## src/rtl/mem_arb_pkg.sv

```systemverilog
// Shared types and constants for the unified-memory port arbiter.
package mem_arb_pkg;

  typedef enum logic [1:0] {
    IDLE   = 2'd0,
    ACCESS = 2'd1,
    WAIT   = 2'd2,
    RESP   = 2'd3
  } state_e;

  // Requester ids; they double as bit positions in the request vector.
  localparam logic PORT_C = 1'b0;
  localparam logic PORT_D = 1'b1;

  // Width of the read-latency counter for a given memory latency.
  function automatic int lat_cnt_w(input int mem_lat);
    return $clog2(mem_lat + 1);
  endfunction

endpackage

```

## src/rtl/mem_port_arbiter_rr_arb2.sv

```systemverilog
// Two-way round-robin picker with its registered last-served pointer.
module rr_arb2
  import mem_arb_pkg::*;
(
  input  logic       i_clk,
  input  logic       i_rst_n,
  input  logic [1:0] i_req,
  input  logic       i_update,
  output logic       o_winner,
  output logic       o_any
);

  logic last_q;
  logic last_d;

  // Pick the only requester, or on a tie the port that was not served last.
  always_comb begin
    o_any    = |i_req;
    o_winner = PORT_C;
    if (i_req == 2'b11) begin
      o_winner = ~last_q;
    end else if (i_req[PORT_D]) begin
      o_winner = PORT_D;
    end
  end

  // Remember the winner whenever an access is actually launched.
  always_comb begin
    last_d = last_q;
    if (i_update && o_any) begin
      last_d = o_winner;
    end
  end

  // Pointer starts at D so C wins the first tie.
  always_ff @(posedge i_clk or negedge i_rst_n) begin
    if (!i_rst_n) begin
      last_q <= PORT_D;
    end else begin
      last_q <= last_d;
    end
  end

endmodule

```

## src/rtl/mem_port_arbiter.sv

```systemverilog
// Serialises ports C and D onto the single-port memory, times the fixed read
// latency and returns read data with a one-cycle valid pulse.
module mem_port_arbiter
  import mem_arb_pkg::*;
#(
  parameter int AW      = 32,
  parameter int DW      = 32,
  parameter int MEM_LAT = 1
) (
  input  logic          i_clk,
  input  logic          i_rst_n,
  input  logic          i_c_req,
  input  logic          i_c_we,
  input  logic [AW-1:0] i_c_addr,
  input  logic [DW-1:0] i_c_wdata,
  input  logic          i_d_req,
  input  logic          i_d_we,
  input  logic [AW-1:0] i_d_addr,
  input  logic [DW-1:0] i_d_wdata,
  output logic          o_c_gnt,
  output logic          o_d_gnt,
  output logic          o_c_rvalid,
  output logic          o_d_rvalid,
  output logic [DW-1:0] o_rdata,
  output logic          o_m_en,
  output logic          o_m_we,
  output logic [AW-1:0] o_m_addr,
  output logic [DW-1:0] o_m_wdata,
  input  logic [DW-1:0] i_m_rdata,
  output logic [1:0]    o_state
);

  localparam int               CNT_W    = lat_cnt_w(MEM_LAT);
  localparam logic [CNT_W-1:0] CNT_LAST = CNT_W'(MEM_LAT - 1);

  state_e           state_q, state_d;
  logic             win_q, win_d;
  logic             we_q, we_d;
  logic [AW-1:0]    addr_q, addr_d;
  logic [DW-1:0]    wdata_q, wdata_d;
  logic [CNT_W-1:0] cnt_q, cnt_d;
  logic [DW-1:0]    rdata_q, rdata_d;

  logic arb_winner;
  logic arb_any;
  logic arb_update;

  rr_arb2 u_arb (
    .i_clk    (i_clk),
    .i_rst_n  (i_rst_n),
    .i_req    ({i_d_req, i_c_req}),
    .i_update (arb_update),
    .o_winner (arb_winner),
    .o_any    (arb_any)
  );

  // Next-state logic: latch the winner in IDLE, then walk ACCESS/WAIT/RESP.
  always_comb begin
    state_d    = state_q;
    win_d      = win_q;
    we_d       = we_q;
    addr_d     = addr_q;
    wdata_d    = wdata_q;
    cnt_d      = cnt_q;
    rdata_d    = rdata_q;
    arb_update = 1'b0;
    case (state_q)
      IDLE: begin
        if (arb_any) begin
          arb_update = 1'b1;
          win_d      = arb_winner;
          we_d       = (arb_winner == PORT_D) ? i_d_we    : i_c_we;
          addr_d     = (arb_winner == PORT_D) ? i_d_addr  : i_c_addr;
          wdata_d    = (arb_winner == PORT_D) ? i_d_wdata : i_c_wdata;
          state_d    = ACCESS;
        end
      end
      ACCESS: begin
        cnt_d   = '0;
        state_d = we_q ? IDLE : WAIT;
      end
      WAIT: begin
        // The memory data is valid on the last WAIT cycle only.
        if (cnt_q == CNT_LAST) begin
          rdata_d = i_m_rdata;
          state_d = RESP;
        end else begin
          cnt_d = cnt_q + CNT_W'(1);
        end
      end
      RESP: begin
        state_d = IDLE;
      end
      default: begin
        state_d = IDLE;
      end
    endcase
  end

  // State and latched request; everything clears on reset, dropping any access.
  always_ff @(posedge i_clk or negedge i_rst_n) begin
    if (!i_rst_n) begin
      state_q <= IDLE;
      win_q   <= PORT_C;
      we_q    <= 1'b0;
      addr_q  <= '0;
      wdata_q <= '0;
      cnt_q   <= '0;
      rdata_q <= '0;
    end else begin
      state_q <= state_d;
      win_q   <= win_d;
      we_q    <= we_d;
      addr_q  <= addr_d;
      wdata_q <= wdata_d;
      cnt_q   <= cnt_d;
      rdata_q <= rdata_d;
    end
  end

  // Outputs decode from registered state so reset clears them immediately.
  always_comb begin
    o_m_en     = 1'b0;
    o_m_we     = 1'b0;
    o_m_addr   = '0;
    o_m_wdata  = '0;
    o_c_gnt    = 1'b0;
    o_d_gnt    = 1'b0;
    o_c_rvalid = 1'b0;
    o_d_rvalid = 1'b0;
    if (state_q == ACCESS) begin
      o_m_en    = 1'b1;
      o_m_we    = we_q;
      o_m_addr  = addr_q;
      o_m_wdata = wdata_q;
      o_c_gnt   = (win_q == PORT_C);
      o_d_gnt   = (win_q == PORT_D);
    end
    if (state_q == RESP) begin
      o_c_rvalid = (win_q == PORT_C);
      o_d_rvalid = (win_q == PORT_D);
    end
  end

  assign o_rdata = rdata_q;
  assign o_state = state_q;

endmodule

```

## config.mk

```make
export PLATFORM = ihp-sg13g2
export DESIGN_NAME = mem_port_arbiter
export DESIGN_NICKNAME = d
export VERILOG_FILES = /design/src/rtl/mem_arb_pkg.sv /design/src/rtl/mem_port_arbiter_rr_arb2.sv /design/src/rtl/mem_port_arbiter.sv
export SDC_FILE = /design/constraint.sdc
export NUM_CORES = 1
export LEC_CHECK = 0
export BUFFER_PORTS_ARGS = -buffer_cell sg13g2_buf_1
export CAP_MARGIN = 20
export CORE_MARGIN = 20
export CORE_UTILIZATION = 30
export DETAILED_ROUTE_END_ITERATION = 7
export GPL_TIMING_DRIVEN = 1
export PLACE_DENSITY = 0.54
export REMOVE_ABC_BUFFERS = 1
export SYNTH_ARGS = -nofsm -noshare
export SYNTH_HDL_FRONTEND = slang
export SYNTH_SLANG_ARGS = --single-unit
```

## constraint.sdc

```tcl
create_clock -name i_clk -period 1.75 [get_ports i_clk]
set_input_delay 0.0875 -clock i_clk [delete_from_list [all_inputs] [get_ports i_clk]]
set_output_delay 0.0875 -clock i_clk [all_outputs]
set_load 0.005 [all_outputs]
```

==> results of run 1 <==
==> what timing repair did <==
action,in CTS,in global routing
endpoints found under the setup margin,0,12
hold buffers,145,2
hold endpoints to repair,94,2
setup buffers,0,2
==> worst max-delay path by stage <==
| stage | to | startpoint | slack [ns] |
|---|---|---|---|
| after floorplan | addr_q[0] | o_state[1] | -0.24 |
| after global placement | wdata_q[27] | o_state[1] | 0.47 |
| after detailed placement | wdata_q[27] | o_state[1] | 0.47 |
| after CTS | wdata_q[27] | o_state[1] | 0.1 |
| after global routing | wdata_q[4] | o_state[1] | 0.05 |
| final | wdata_q[5] | o_state[1] | 0.18 |
==> cells in the final DEF (no fill, tap or decap), types with 11 or more instances in the layout <==
cell	count
inv_1	14
buf_16	16
dfrbpq_1	101
mux2_1	32
dlygate4sd3_1	147
buf_1	382
and2_1	65
nand4_1	130
nand3_1	67
buf_2	11
o21ai_1	67
==> sequential cells by signal (all words and copies together) (netlist names) <==
name          flops
addr_q           32
o_rdata          32
o_state           2
u_arb.last_q      1
wdata_q          32
we_q              1
win_q             1
==> per-stage QoR <==
stage / TNS, ns / hold WS (ns) / util, % / std cells
6_report: 0 / 0.0116 / 46.6 / 1053
5_1_grt: 0 / 0.00363 / 46.6 / 1053
4_1_cts: 0 / 0.000499 / 46.3 / 1049
3_5_place_dp: 0 / 0.278 / 36.5 / 876
3_3_place_gp: 0 / 0.275 / 36.5 / 876
2_1_floorplan: -17.14 / 0.184 / - / 480
==> worst max-delay path, cell delays in order, from the launching register on <==
cell and delay, ns:
dfrbpq_1 0.24, nor2_2 0.10, buf_2 0.14, buf_2 0.13, buf_1 0.12, buf_1 0.13, nand4_1 0.15, nand3_1 0.07
dlygate4sd3_1 0.36
==> layer usage <==
layer / part of all wire [%] / wire (um) / up-vias
Metal3: 50 / 15900 / 100
Metal1: - / - / 3134
Metal4: 1.6 / 519 / 0
Metal2: 48 / 15400 / 2798
Metal5: 0 / 0 / -
==> logic make-up (layout without fill, tap and decap cells) <==
family          Yosys count  in the layout  share of synthesized area (%)
mux                      32             32                           5.80
buf+inv                  76            576                           11.1
simple gates            275            275                           27.4
flops                   101            101                           49.5
compound gates           69             69                           6.29
==> report_power, final <==
part | switching, mW | internal (mW)
Combinational | 1.98 | 2.37
Clock | 0.713 | 1.39
Sequential | 0.399 | 4.70
Total | 3.09 | 8.45
==> final cells by class <==
class | count | area [um2] | share of cell area (%)
clock inverter | 11 | 59.9 | 0.397
multi-input combinational | 376 | 3950 | 26.2
timing repair buffer | 545 | 5360 | 35.6
clock buffer | 17 | 749 | 4.97
sequential | 101 | 4950 | 32.8
inverter | 3 | 16.3 | 0.108
==> flow_summary_export.csv, run 1 <==
group,metric,value,unit
hold_path,min_to,"wdata_q[16]",
hold_path,min_from,"i_c_wdata[16]",
yosys,syn_area_per_cell,18.1,um2
global_route,grt_max_degree,17,
detailed_routing,routed_via_density,5.73,
floorplan,rows,47,
outcome,status,"complete, but fails checks",
clock_network,clock_latency,0.30,ns
placement,place_ws,0.473,ns
setup_path,critPathKind,"reg2reg",
setup_path,reg2reg_slack,0.18,ns
sta,finalHoldViolations,0,
clock_network,cts_resized,0,
detailed_routing,drtIter0Drc,283,
yosys,synth_seq_cells,101,
sta,min_period,1.57,ns
clock_network,clkSlewWorstSetupHoldPaths,0.03,ns
placement,gp_congestion,0.573,
job,cap_viol_max_count,0,
yosys,synth_most_common_cell,"nand4_1",
outcome,violations,"max-fanout violations",
sta,drv_fanout,1,
sta,setup_viol,0,
hold_path,hold_depth,3,
floorplan,taps,0,
clock_network,htreeDepth,4,
yosys,synth_common_cells,"nand4_1, dfrbpq_1, nand3_1, o21ai_1, and2_1",
placement,numPortBuffers,269,
yosys,synth_warnings,1,
yosys,synth_cells,553,
yosys,post_synth_instance_area,10000,um2
floorplan,dieArea,49600,um2
sta,max_freq,0.635,GHz
floorplan,io_pins,270,
setup_path,rr_endpoint,"wdata_q[5]",
sta,worstMarginPinSlew,0.268,ns
floorplan,die_height,223,um
global_route,antenna_found_initial,0,
clock_network,cts_sinks,101,
sta,worst_slack,0.176,ns
floorplan,start_util,30.9,%
final_layout,drive_gt1_share,3.51,%
yosys,synth.distinct_cells,22,
final_layout,antenna_cells,0,
final_layout,fillers,1900,
power_and_ir_drop,power_leakage,1200,nW
power_and_ir_drop,peakVddDrop,9010,uV
clock_network,numCtsBuffers,17,
yosys,ys.flop_type,"dfrbpq_1",
global_route,track_usage,8.45,%
setup_path,required,1.93,ns
yosys,synth_top_area_share,49.5,%
detailed_routing,wire_per_inst,30.2,um
sta,rsz0062_at_grt,"false",
detailed_routing,drc,0,
power_and_ir_drop,total_power,11.5,mW
power_and_ir_drop,powerDensity,765,nW/um2
global_route,grt_pass1_wl,46900,um
setup_path,start_kind,"flop",
global_route,grt_pass1_vias,6448,
final_layout,nets,1210,
yosys,yosysTopAreaCell,"dfrbpq_1",
yosys,ys_seq_area_share,49.5,%
clock_network,tritoncts,"built",
setup_path,cp-end-kind,"flop",
detailed_routing,dr_total_vias,6032,
sta,slew_viol_final,0,
global_route,use_metal2,19.2,%
detailed_routing,routed_wl,31800,um
floorplan,core,32400,um2
clock_network,clk_path_buf_depth,2,
detailed_routing,drtPass1Iterations,5,
placement,placed_area,11800,um2
sta,relSlewSlack,89.3,%
detailed_routing,drtAntennaViolNets,0,
global_route,grt.metal3_usage,14.9,%
final_layout,syn2layout_area_growth,50.8,%
setup_path,cp.arrival,1.76,ns
sta,fin_skew,0.00358,ns
global_route,metal4_usage,0,%
setup_path,r2r-start,"o_state[1]",
final_layout,final_area,15100,um2
global_route,overflow,0,
sta,fin_crit_sh,89.9,%
yosys,yosys-top-cells-area,"dfrbpq_1, nand4_1, nand3_1",
global_route,top_usage_layer,"Metal2",
clock_network,clockRootBuffer,"buf_8",
setup_path,r2r_cells,8,
setup_path,worstPathMaxFanout,8,
hold_path,hold_path_class,"in2reg",
placement,dp_hpwl,24500,um
floorplan,fp.dieW,223,um
(Power assumes the default switching activity.)
==> run 2: changes to the inputs <==
--- a/config.mk
+++ b/config.mk
@@ -6,13 +6,14 @@
 export NUM_CORES = 1
 export LEC_CHECK = 0
 export BUFFER_PORTS_ARGS = -buffer_cell sg13g2_buf_1
-export CAP_MARGIN = 20
+export CAP_MARGIN = 10
 export CORE_MARGIN = 20
 export CORE_UTILIZATION = 30
 export DETAILED_ROUTE_END_ITERATION = 7
 export GPL_TIMING_DRIVEN = 1
-export PLACE_DENSITY = 0.54
+export PLACE_DENSITY = 0.55
 export REMOVE_ABC_BUFFERS = 1
 export SYNTH_ARGS = -nofsm -noshare
 export SYNTH_HDL_FRONTEND = slang
+export SYNTH_HIERARCHICAL = 1
 export SYNTH_SLANG_ARGS = --single-unit
==> run 2 against run 1 <==
  * The run still ends with max-fanout violations unresolved
  * Critical path depth is 2 lower
  * Fmax is 4.2% higher
  * Flip-flop and latch count stayed put
  * Largest cell class is now flip-flops and latches
  * Clock power hardly changed
  * Combinational power is 29% lower
==> flow_summary_export.csv, run 2 <==
group,metric,value,unit
outcome,status,"complete, but fails checks",
outcome,violations,"max-fanout violations",
power_and_ir_drop,power_frac_clock,20.3,%
power_and_ir_drop,power_leakage,1180,nW
detailed_routing,drtIter0Drc,121,
power_and_ir_drop,seqPwrFrac,49.7,%
sta,tns,0,ns
final_layout,fin_cells,738,
clock_network,cts_sinks,101,
final_layout,drive_gt1_share,5.69,%
sta,fin_skew,0.00505,ns
floorplan,start_util,31.2,%
placement,gp_congestion,0.621,
floorplan,core,29900,um2
clock_network,tritoncts,"built",
yosys,ys.flop_type,"dfrbpq_1",
clock_network,clkSlewWorstSetupHoldPaths,0.03,ns
yosys,post_synth_instance_area,9320,um2
power_and_ir_drop,p_switching,2.34,mW
power_and_ir_drop,p_comb_share,29.9,%
floorplan,io_pins,270,
setup_path,reg2reg_slack,0.44,ns
sta,finalHoldViolations,0,
yosys,syn_area_per_cell,24.8,um2
sta,rsz0062_at_grt,"false",
sta,relSlewSlack,87.4,%
detailed_routing,drtAntennaViolNets,0,
setup_path,crit_start,"o_state[0]",
clock_network,postCtsSetupBuffers,0,
sta,max_freq,0.662,GHz
global_route,grt_pass1_vias,4670,
detailed_routing,routed_via_density,5.38,
power_and_ir_drop,powerDensity,820,nW/um2
sta,slew_viol_final,0,
global_route,track_usage,6.88,%
power_and_ir_drop,p_int,7.93,mW
setup_path,r2r_cells,6,
setup_path,rr_endpoint,"wdata_q[19]",
yosys,yosys-top-cells-area,"dfrbpq_1, mux2_1, and2_1",
yosys,yosysTopAreaCell,"dfrbpq_1",
setup_path,cpMaxStageDelayCell,"dfrbpq_1",
placement,placed_area,11200,um2
placement,dp_cells,677,
yosys,synth_cells,376,
sta,holdWs,0.0577,ns
placement,numPortBuffers,269,
placement,dp_hpwl,19600,um
sta,fin_crit_sh,86.3,%
hold_path,hold_depth,3,
power_and_ir_drop,peakVddDrop,6730,uV
setup_path,start_kind,"flop",
detailed_routing,drc,0,
sta,worst_slack,0.240,ns
clock_network,htreeDepth,4,
setup_path,worstPathMaxFanout,8,
global_route,overflow,0,
final_layout,final_util,41.9,%
clock_network,clock_latency,0.30,ns
detailed_routing,wire_per_inst,32.5,um
global_route,grt_pass1_wl,36000,um
setup_path,cp.arrival,1.42,ns
setup_path,slowest_delay,0.24,ns
job,cap_viol_max_count,0,
setup_path,cp-end-kind,"output port",
sta,setup_viol,0,
setup_path,crit_chain,"inv_1, nor2_2, buf_8, buf_1, and2_1, buf_1",
yosys,synth_most_common_cell,"mux2_1",
yosys,synth_seq_cells,101,
power_and_ir_drop,total_power,10.3,mW
floorplan,rows,45,
floorplan,die_height,216,um
floorplan,fp.dieW,216,um
final_layout,syn2layout_area_growth,34.4,%
hold_path,hold_path_class,"in2reg",
yosys,synth_warnings,4,
final_layout,final_area,12500,um2
final_layout,nets,895,
detailed_routing,drtPass1Iterations,4,
clock_network,numCtsBuffers,17,
setup_path,critPathKind,"reg2out",
yosys,synth.distinct_cells,20,
clock_network,clk_path_buf_depth,2,
global_route,grt_max_degree,17,
detailed_routing,dr_total_vias,3971,
setup_path,crit_path_frequent_cell,"buf_1",
yosys,synth_top_area_share,53.1,%
final_layout,antenna_cells,0,
final_layout,mostFrequentLayoutCell,"buf_1",
placement,place_ws,0.433,ns
global_route,antenna_found_initial,0,
floorplan,dieArea,46800,um2
floorplan,taps,0,
power_and_ir_drop,switching_share,22.8,%
yosys,ys_seq_area_share,53.1,%
clock_network,clockRootBuffer,"buf_8",
setup_path,r2r-start,"u_arb/last_q",
final_layout,layout_common_cells,"buf_1, mux2_1, dfrbpq_1, and2_1, dlygate4sd3_1",
sta,min_period,1.51,ns
setup_path,required,1.66,ns
sta,worstMarginPinSlew,0.316,ns
detailed_routing,routed_wl,24000,um
yosys,synth_common_cells,"mux2_1, dfrbpq_1, and2_1",
sta,drv_fanout,1,
setup_path,critPathCapture,"o_m_wdata[29]",
## run 2: changes by cell type in the layout (fill, tap and decap cells not counted), sizes merged, moves of 2 or more
cell | previous run | this run
nand2 | 3 | 0
buf | 415 | 346
mux2 | 32 | 163
dlygate4sd3 | 147 | 33
nand4 | 130 | 0
nor2 | 4 | 2
o21ai | 67 | 0
nand3 | 67 | 1
## run 2: kinds of logic (layout without fill, tap and decap cells)
kind of cell / count (synthesis) / count (layout) / synth area share (%)
simple gates: 77 / 77 / 7.61
flops: 101 / 101 / 53.1
mux: 163 / 163 / 31.7
compound gates: 3 / 3 / 0.331
buf+inv: 32 / 394 / 7.26
## run 2: per-layer routing
metal	vias to the layer above	GRT usage (%)	routed length (um)
Metal3	9	12.4	12200
Metal4	0	0	21
Metal5	-	0	0
Metal2	1865	15.4	11800
Metal1	2097	-	-
## run 2: power groups by stage
stage                     clock network, mW  logic [mW]  registers [mW]
after floorplan                           0        2.03            5.03
after global placement                    0        3.04            5.12
after detailed placement                  0        3.07            5.13
after CTS                              2.13        3.13            5.11
after global routing                   2.22        3.39            5.20
final                                  2.09        3.07            5.11
## run 2: how the worst min path moves through the flow
stage | from | to | slack (ns)
finish | i_d_req | u_arb/last_q | 0.06
global route | i_d_addr[6] | addr_q[6] | 0.05
CTS | i_d_addr[19] | addr_q[19] | 0.04
detailed placement | i_m_rdata[21] | o_rdata[21] | 0.28
global placement | u_arb/last_q | u_arb/last_q | 0.28
floorplan | i_rst_n | addr_q[0] | 0.18
## run 2: repair_timing
item,4_1_cts,5_1_grt
hold buffers,33,0
hold endpoints to repair,33,0
gates resized for setup,0,0
## run 2: critical path, delay by kind of cell (launching register included)
family        cells  cell delay, ns
flops             1            0.24
buf+inv           4            0.52
simple gates      2            0.36
## run 2: cell type report
| class | instances | area (um2) |
|---|---|---|
| inverter | 4 | 25.4 |
| fill | 1787 | 17400 |
| clock buffer | 17 | 749 |
| sequential | 101 | 4950 |
| multi-input combinational | 243 | 3700 |
| timing repair buffer | 362 | 3040 |
| clock inverter | 11 | 59.9 |
==> run 3: changes to the inputs <==
==> constraint.sdc (replaced) <==
create_clock -name i_clk -period 1.6 [get_ports i_clk]
set_input_delay 0.08 -clock i_clk [delete_from_list [all_inputs] [get_ports i_clk]]
set_output_delay 0.08 -clock i_clk [all_outputs]
set_load 0.005 [all_outputs]
==> run 3 against run 2 <==
  * The run still ends with max-fanout violations unresolved
  * Wire length shrank 1.9%
  * Power grew 9.6%
  * Clock skew grew 0.0033 ns
  * Sequential share of layout area is essentially flat
  * Via count shrank 2.8%
  * Highest routed layer unchanged
==> flow_summary_export.csv, run 3 (synthesis results as in run 2) <==
group,metric,value,unit
outcome,status,"complete, but fails checks",
outcome,violations,"max-fanout violations",
hold_path,hold_path_class,"in2reg",
global_route,overflow,0,
detailed_routing,wire_per_inst,31.9,um
final_layout,fillers,1794,
sta,tns,0,ns
sta,relSlewSlack,84.8,%
setup_path,critPathKind,"reg2out",
setup_path,crit_chain,"inv_1, nor2_2, buf_8, buf_8, buf_1, and2_1, buf_1",
detailed_routing,drtPass1Iterations,4,
power_and_ir_drop,p_switching,2.54,mW
final_layout,final_area,12500,um2
floorplan,io_pins,270,
floorplan,rows,45,
final_layout,syn2layout_area_growth,34.4,%
setup_path,reg2reg_slack,0.28,ns
placement,place_ws,0.231,ns
placement,placed_area,11200,um2
final_layout,fin_cells,738,
global_route,grt_pass1_vias,4566,
final_layout,antenna_cells,0,
floorplan,start_util,31.2,%
setup_path,slowest_delay,0.24,ns
sta,fin_crit_sh,84.4,%
global_route,grt_max_degree,17,
final_layout,nets,895,
sta,holdWs,0.0456,ns
setup_path,cp-end-kind,"output port",
final_layout,seq_area,4950,um2
power_and_ir_drop,seqPwrFrac,49.6,%
global_route,track_usage,6.78,%
clock_network,htreeDepth,4,
sta,slew_viol_final,0,
setup_path,cp.arrival,1.27,ns
detailed_routing,routed_wl,23500,um
sta,fin_skew,0.00833,ns
clock_network,numCtsBuffers,17,
power_and_ir_drop,total_power,11.3,mW
power_and_ir_drop,power_leakage,1180,nW
setup_path,r2r-start,"u_arb/last_q",
detailed_routing,drtIter0Drc,111,
clock_network,tritoncts,"built",
setup_path,rr_endpoint,"wdata_q[0]",
hold_path,min_from,"i_d_req",
placement,dp_hpwl,19400,um
power_and_ir_drop,power_frac_clock,20.2,%
sta,worstMarginPinSlew,0.381,ns
floorplan,dieArea,46800,um2
clock_network,clockRootBuffer,"buf_8",
final_layout,layout_common_cells,"buf_1, mux2_1, dfrbpq_1, and2_1, dlygate4sd3_1",
job,cap_viol_max_count,0,
floorplan,die_height,216,um
sta,rsz0062_at_grt,"false",
detailed_routing,drc,0,
detailed_routing,drtAntennaViolNets,0,
clock_network,clkSlewWorstSetupHoldPaths,0.03,ns
power_and_ir_drop,p_comb_share,30.2,%
clock_network,cts_sinks,101,
setup_path,worstPathMaxFanout,8,
sta,setup_viol,0,
sta,worst_slack,0.249,ns
placement,gp_congestion,0.627,
sta,finalHoldViolations,0,
clock_network,clk_path_buf_depth,2,
sta,drv_fanout,1,
setup_path,cpMaxStageDelayCell,"dfrbpq_1",
setup_path,start_kind,"flop",
clock_network,clock_latency,0.30,ns
power_and_ir_drop,powerDensity,898,nW/um2
hold_path,min_to,"u_arb/last_q",
floorplan,fp.dieW,216,um
sta,max_freq,0.740,GHz
detailed_routing,routed_via_density,5.23,
power_and_ir_drop,p_int,8.71,mW
hold_path,hold_depth,3,
power_and_ir_drop,peakVddDrop,16800,uV
final_layout,final_util,41.9,%
final_layout,multi_input_area,3700,um2
global_route,grt_pass1_wl,35000,um
floorplan,core,29900,um2
floorplan,taps,0,
power_and_ir_drop,switching_share,22.6,%
placement,numPortBuffers,269,
setup_path,r2r_cells,6,
placement,dp_cells,676,
global_route,antenna_found_initial,0,
final_layout,drive_gt1_share,5.01,%
setup_path,required,1.52,ns
final_layout,mostFrequentLayoutCell,"buf_1",
sta,min_period,1.35,ns
detailed_routing,dr_total_vias,3861,
-- run 3: changes by cell type in the layout (fill, tap and decap cells not counted) --
cell,before,now
buf_4,4,1
buf_8,5,7
buf_2,13,9
buf_1,308,313
-- run 3: layer usage --
layer	global-route usage [%]	wire length, um
Metal2	15.1	11300
Metal4	0.0280	32
Metal5	0	0
Metal3	12.3	12200
-- run 3: cell type report --
class | instances | share of cell area, %
inverter | 4 | 0.203
clock inverter | 11 | 0.478
clock buffer | 17 | 5.98
timing repair buffer | 362 | 24.3
sequential | 101 | 39.5
multi-input combinational | 243 | 29.5
-- run 3: power groups by stage --
stage | clock [mW] | combinational (mW) | sequential [mW]
after floorplan | 0 | 2.22 | 5.50
final | 2.28 | 3.40 | 5.58
after global placement | 0 | 3.36 | 5.60
after CTS | 2.33 | 3.45 | 5.60
after detailed placement | 0 | 3.39 | 5.61
after global routing | 2.44 | 3.74 | 5.69
-- run 3: repair_timing --
item	CTS	global route
hold buffers	33	0
endpoints found under the hold margin	33	0
resized for setup	0	0
setup endpoints to repair	0	31
setup buffers	0	1
-- run 3: how the worst max path moves through the flow --
stage | depth (start not counted) | end | slack, ns | from
final | 7 | o_m_wdata[23] | 0.25 | o_state[0]
after global routing | 7 | o_m_wdata[10] | 0.10 | o_state[0]
after CTS | 6 | o_m_wdata[27] | 0.03 | o_state[0]
after detailed placement | 6 | wdata_q[7] | 0.23 | u_arb/last_q
after global placement | 6 | wdata_q[5] | 0.25 | u_arb/last_q
after floorplan | 2 | win_q | -0.74 | o_state[1]
-- run 3: worst max-delay path: cells and delay by family (launching register included) --
kind	cells	cell delay (ns)
buffers and inverters	5	0.52
DFF	1	0.24
and+or+nand+nor	2	0.20
